--- config.mk ---
export PLATFORM = ihp-sg13g2
export DESIGN_NAME = sr_pulse_ctrl
export DESIGN_NICKNAME = d
export VERILOG_FILES = /design/src/rtl/sr_ctrl_pkg.sv /design/src/rtl/sr_debounce.sv /design/src/rtl/sr_pulse_ctrl.sv
export SDC_FILE = /design/constraint.sdc
export NUM_CORES = 1
export LEC_CHECK = 0
export BUFFER_PORTS_ARGS = -buffer_cell sg13g2_buf_4
export CORE_AREA = 20 20 83 86
export CTS_CLUSTER_SIZE = 4
export DETAILED_ROUTE_END_ITERATION = 7
export DIE_AREA = 0 0 103 106
export HOLD_SLACK_MARGIN = 0.02
export PLACE_DENSITY = 0.57
export SLEW_MARGIN = 20
export SYNTH_ARGS = -nofsm -noshare
export SYNTH_HDL_FRONTEND = slang
export SYNTH_HIERARCHICAL = 1
export SYNTH_SLANG_ARGS = --single-unit
--- constraint.sdc ---
create_clock -name CLK -period 1 [get_ports CLK]
set_input_delay 0.2 -clock CLK [delete_from_list [all_inputs] [get_ports CLK]]
set_output_delay 0.2 -clock CLK [all_outputs]
set_load 0.01 [all_outputs]
--- src/rtl/sr_ctrl_pkg.sv ---
// -----------------------------------------------------------------------------
// sr_ctrl_pkg
//   Shared types and default constants for the SR latch input conditioner.
//   - state_t              : pulse FSM states
//   - DEF_SYNC_STAGES      : synchroniser flops per raw input
//   - DEF_DB_CYCLES        : consecutive mismatching cycles before a debounced flip
//   - DEF_PULSE_W          : cycles S or R is held high per request
// -----------------------------------------------------------------------------
package sr_ctrl_pkg;

   typedef enum logic [1:0] {
      IDLE    = 2'd0,
      DRIVE_S = 2'd1,
      DRIVE_R = 2'd2,
      GAP     = 2'd3
   } state_t;

   localparam int DEF_SYNC_STAGES = 2;
   localparam int DEF_DB_CYCLES   = 4;
   localparam int DEF_PULSE_W     = 1;

endpackage

--- src/rtl/sr_debounce.sv ---
// -----------------------------------------------------------------------------
// sr_debounce
//   One input channel: synchroniser chain, debounce counter and rising-edge
//   detector on the debounced level.
// Ports
//   CLK  in  1  clock, rising edge
//   RST  in  1  synchronous active-high reset
//   raw  in  1  asynchronous raw request line
//   req  out 1  one-cycle request on a rising edge of the debounced level
// -----------------------------------------------------------------------------
module sr_debounce
   import sr_ctrl_pkg::*;
#(
   parameter int SYNC_STAGES = DEF_SYNC_STAGES,
   parameter int DB_CYCLES   = DEF_DB_CYCLES
) (
   input  logic CLK,
   input  logic RST,
   input  logic raw,
   output logic req
);

   localparam int              CW       = $clog2(DB_CYCLES + 1);
   localparam logic [CW-1:0]   CNT_LAST = CW'(DB_CYCLES - 1);

   logic [SYNC_STAGES-1:0] sync;
   logic                   sync_out;
   logic [CW-1:0]          cnt;
   logic                   level;
   logic                   level_d;

   assign sync_out = sync[SYNC_STAGES-1];

   // NOTE: state is updated with non-blocking assignments so every flop samples
   // the pre-edge value of its neighbours; blocking here would collapse the
   // synchroniser chain into a single stage.
   always_ff @(posedge CLK) begin
      if (RST) begin
         sync    <= '0;
         cnt     <= '0;
         level   <= 1'b0;
         level_d <= 1'b0;
      end else begin
         sync    <= {sync[SYNC_STAGES-2:0], raw};
         level_d <= level;
         if (sync_out == level) begin
            cnt <= '0;
         end else if (cnt == CNT_LAST) begin
            // Last of DB_CYCLES consecutive mismatches: accept the new level.
            level <= sync_out;
            cnt   <= '0;
         end else begin
            cnt <= cnt + 1'b1;
         end
      end
   end

   // Falling edges of the debounced level are deliberately ignored.
   assign req = level & ~level_d;

endmodule

--- src/rtl/sr_pulse_ctrl.sv ---
// -----------------------------------------------------------------------------
// sr_pulse_ctrl
//   Input conditioner for an SR latch. Two raw asynchronous request lines are
//   synchronised and debounced; the resulting requests drive mutually exclusive
//   S/R pulses separated by a dead-time GAP cycle. Q_TRACK models the latch Q.
//   Optional feature macro: SR_CONFLICT_FLAG_EN
//     defined   : CONFLICT port exists; simultaneous set+clear drops both and
//                 pulses CONFLICT for one cycle.
//     undefined : no CONFLICT port; simultaneous set+clear resolves to set.
// Ports
//   CLK      in  1  clock, rising edge
//   RST      in  1  synchronous active-high reset
//   SET_BTN  in  1  raw set request (asynchronous, active-high)
//   CLR_BTN  in  1  raw clear request (asynchronous, active-high)
//   S        out 1  set pulse to the latch
//   R        out 1  reset pulse to the latch
//   Q_TRACK  out 1  registered model of the latch Q
//   BUSY     out 1  high while the FSM is not IDLE
//   CONFLICT out 1  one-cycle pulse on simultaneous set+clear (macro only)
// -----------------------------------------------------------------------------
module sr_pulse_ctrl
   import sr_ctrl_pkg::*;
#(
   parameter int SYNC_STAGES = DEF_SYNC_STAGES,
   parameter int DB_CYCLES   = DEF_DB_CYCLES,
   parameter int PULSE_W     = DEF_PULSE_W
) (
   input  logic CLK,
   input  logic RST,
   input  logic SET_BTN,
   input  logic CLR_BTN,
   output logic S,
   output logic R,
   output logic Q_TRACK,
   output logic BUSY
`ifdef SR_CONFLICT_FLAG_EN
   ,
   output logic CONFLICT
`endif
);

   localparam int              PW_W    = $clog2(PULSE_W + 1);
   localparam logic [PW_W-1:0] PW_LAST = PW_W'(PULSE_W - 1);

   state_t          state, state_nxt;
   logic [PW_W-1:0] pcnt, pcnt_nxt;
   logic            pend_s, pend_s_nxt;
   logic            pend_r, pend_r_nxt;
   logic            q_reg, q_nxt;
   logic            req_s, req_r;
   logic            eff_s, eff_r;
`ifdef SR_CONFLICT_FLAG_EN
   logic            conf_reg, conf_nxt;
`endif

   sr_debounce #(
      .SYNC_STAGES (SYNC_STAGES),
      .DB_CYCLES   (DB_CYCLES)
   ) u_db_set (
      .CLK (CLK),
      .RST (RST),
      .raw (SET_BTN),
      .req (req_s)
   );

   sr_debounce #(
      .SYNC_STAGES (SYNC_STAGES),
      .DB_CYCLES   (DB_CYCLES)
   ) u_db_clr (
      .CLK (CLK),
      .RST (RST),
      .raw (CLR_BTN),
      .req (req_r)
   );

   always_ff @(posedge CLK) begin
      if (RST) begin
         state  <= IDLE;
         pcnt   <= '0;
         pend_s <= 1'b0;
         pend_r <= 1'b0;
         q_reg  <= 1'b0;
`ifdef SR_CONFLICT_FLAG_EN
         conf_reg <= 1'b0;
`endif
      end else begin
         state  <= state_nxt;
         pcnt   <= pcnt_nxt;
         pend_s <= pend_s_nxt;
         pend_r <= pend_r_nxt;
         q_reg  <= q_nxt;
`ifdef SR_CONFLICT_FLAG_EN
         conf_reg <= conf_nxt;
`endif
      end
   end

   // NOTE: every signal written here gets a default first, so no path through
   // the case leaves one unassigned and no latch is inferred.
   always_comb begin
      state_nxt  = state;
      pcnt_nxt   = pcnt;
      pend_s_nxt = pend_s;
      pend_r_nxt = pend_r;
      q_nxt      = q_reg;
`ifdef SR_CONFLICT_FLAG_EN
      conf_nxt   = 1'b0;
`endif
      eff_s      = req_s | pend_s;
      eff_r      = req_r | pend_r;

      // Requests that arrive while a pulse or gap is in progress are parked.
      if (state != IDLE) begin
         pend_s_nxt = pend_s | req_s;
         pend_r_nxt = pend_r | req_r;
      end

      case (state)
         IDLE: begin
            pcnt_nxt = '0;
            if (eff_s && eff_r) begin
               pend_s_nxt = 1'b0;
               pend_r_nxt = 1'b0;
`ifdef SR_CONFLICT_FLAG_EN
               conf_nxt   = 1'b1;
`else
               state_nxt  = DRIVE_S;
               q_nxt      = 1'b1;
`endif
            end else if (eff_s) begin
               state_nxt  = DRIVE_S;
               pend_s_nxt = 1'b0;
               q_nxt      = 1'b1;
            end else if (eff_r) begin
               state_nxt  = DRIVE_R;
               pend_r_nxt = 1'b0;
               q_nxt      = 1'b0;
            end
         end
         DRIVE_S, DRIVE_R: begin
            if (pcnt == PW_LAST) begin
               state_nxt = GAP;
               pcnt_nxt  = '0;
            end else begin
               pcnt_nxt  = pcnt + 1'b1;
            end
         end
         GAP:     state_nxt = IDLE;
         default: state_nxt = IDLE;
      endcase
   end

   // Outputs are decoded from registered state only, so S and R are glitch-free
   // and can never be high together.
   assign S       = (state == DRIVE_S);
   assign R       = (state == DRIVE_R);
   assign BUSY    = (state != IDLE);
   assign Q_TRACK = q_reg;
`ifdef SR_CONFLICT_FLAG_EN
   assign CONFLICT = conf_reg;
`endif

endmodule

==> out/metrics.cfg <==
[layout]
n_antenna_cell = 0
postLayoutCellArea_sq_um = 1696
fin_nets = 101
final_cell_mix = 19 x dfrbpq_1, 19 x tiehi, 12 x nor2b_1
multi_input_area_sq_um = 440.9
drive_gt1_share_pct = 18.75
fill_cells = 229
seqCellArea_sq_um = 930.8
syn2layout_area_growth_pct = 20.18

[clock_tree]
cts.clk_slew.worst_paths_ns = 0.06
clock-sinks = 19
clock_path_buffers = 2
cts_hold_buf = 0
post-cts-setup-buffers = 0
h-tree-depth = 2
clock-root-buffer = buf_2
numCtsBuffers = 5
insertion_delay_ns = 0.18
cts-resized-gates = 0
cts_tree = done

[floorplanning]
tap_cells = 0
dieWidth_um = 103
fp.coreArea_sq_um = 3774
die_y_um = 106
core.rowCount = 16
ios = 8
initial_core_util_pct = 37.40
dieArea_sq_um = 10920

[setup_path]
cp_max_fo = 6
rr_endpoint = Q_TRACK
start_kind = flop
cp_slowest_cell = dfrbpq_1
cp.depth = 3
cp_slowest_stage_delay_ns = 0.21
r2r_slack_ns = 0.32
critPathRequiredTime_ns = 0.80
critPathTopFamily = flip-flops
endpoint = BUSY
path_buf_inv = 2
path_cells = nor2_2 > inv_2 > buf_4
crit_path_start = state[1]
critical_path_class = reg2out
ff2ff_path_depth = 4
r2r_start = state[1]
worstSetupEndpointType = output pin
cp.arrival_ns = 0.67

[timing]
worstMarginPinSlew_ns = 0.1650
slew_violations = 0
layout_setup_ws_ns = 0.1350
setup_tns_ns = 0
maxSlewHeadroom_pct = 93.42
drv_fanout = 0
hold-worst-slack_ns = 0.1573
fin_crit_sh_pct = 86.50
fin_crit_ns = 0.8650
finalClockSkew_ns = 0.006221
hold_violations = 0
finalSetupViolCount = 0
max_freq_ghz = 1.156
rsz0062_at_grt = false

[synth]
ys_seq_area_share_pct = 65.94
synth_area_sq_um = 1412
synth_area_per_cell_sq_um = 21.72
ys_ff_latch = 19
netlist_instances = 65
synth-warning-count = 5
synth.distinct_cells = 17

[routing]
totalWireLength_um = 1681
metal2_length_um = 946
dr_total_vias = 453
drt-wirelength-per-cell_um = 17.51
drc = 0
ant_nets = 0
avgViaCountPerCell = 4.719
drtPass1Iterations = 2
wl_metal4_um = 2
first_iter_violations = 47
wl_metal3_um = 732

[global_routing]
grt.total_usage_pct = 2.611
grt_overflow = 0
grt_pass1_vias = 491
grt_max_degree = 9
antenna_found_initial = 0
grt_pass1_wl_um = 2930

[placed_design]
hpwl_um = 1318
port_buffers = 7
dpl-instance-area_sq_um = 1646
pre_cts_ws_ns = 0.2767
gp_congestion = 0.4806

[power]
ir_drop_uv = 6214
leakage_nw = 135.3
cellPowerDensity_nw_per_um2 = 816.1

[outcome]
status = finished clean

[job]
max_cap_violations = 0

[worst_hold_path]
hp-class = in2reg

==> worst min-delay path by stage <==
stage / startpoint / to / slack, ns / depth (start not counted)
after floorplan: u_db_clr/sync[0] / u_db_clr/sync[1] / 0.24 / 1
after global placement: u_db_set/sync[0] / u_db_set/sync[1] / 0.25 / 1
after detailed placement: u_db_clr/sync[0] / u_db_clr/sync[1] / 0.25 / 1
after CTS: RST / u_db_set/sync[1] / 0.15 / 2
after global routing: RST / u_db_set/sync[1] / 0.13 / 2
final: RST / u_db_set/sync[1] / 0.16 / 2
==> through the flow <==
stage	utilization (%)	instances	power [W]
final	44.95	96	0.001384
after global placement	43.61	90	0.001143
after detailed placement	43.61	90	0.001144
after floorplan	-	81	0.001104
after global routing	44.95	96	0.001436
after CTS	44.95	96	0.001396
==> final cells by class <==
class / instances / area share [%]
clock buffers: 5 / 2.674
clock inverters: 1 / 0.3209
inverters: 3 / 1.070
multi-input cells: 40 / 25.99
flip-flops and latches: 19 / 54.87
tie cells: 19 / 8.128
repair buffers: 9 / 6.952
==> power breakdown <==
part           total [W]  internal [W]  switching, W
Sequential       0.00105       0.00104    0.00000826
Clock           0.000257      0.000102      0.000155
Combinational  0.0000759     0.0000364     0.0000395
==> metal layers <==
layer | part of all wire (%) | track usage, %
Metal3 | 44 | 4.115
Metal5 | 0 | 0
Metal4 | 0.12 | 0
Metal2 | 56 | 6.713
==> synth_stat cells <==
cell type,count,area share (%)
a21o_1,1,0.90
a21oi_1,3,1.9
and2_1,2,1.3
dfrbpq_1,19,66
inv_1,2,0.77
inv_2,1,0.51
mux2_1,2,2.6
nand2b_1,2,1.3
nand3b_1,2,1.8
nor2_1,1,0.51
nor2_2,2,1.5
nor2b_1,12,7.7
nor3_1,6,3.9
nor4_2,2,3.1
o21ai_1,1,0.64
tiehi,3,1.5
xnor2_1,4,4.1
==> sequential cells by signal (all words and copies together) (netlist names) <==
name / count
u_db_clr/level: 1
pend_s: 1
Q_TRACK: 1
u_db_clr/cnt: 3
state: 2
u_db_clr/level_d: 1
pend_r: 1
u_db_clr/sync: 2
u_db_set/sync: 2
u_db_set/cnt: 3
u_db_set/level: 1
u_db_set/level_d: 1
==> kinds of logic (layout without fill, tap and decap cells) <==
family / after synthesis / count (layout) / share of synthesized area [%]
other cells: 3 / 19 / 1.542
flops: 19 / 19 / 65.94
mux: 2 / 2 / 2.571
compound gates: 5 / 5 / 3.470
simple gates: 29 / 29 / 21.08
buf+inv: 3 / 18 / 1.285
xor+xnor: 4 / 4 / 4.113
Note: power is estimated with default switching activity, not from simulation.
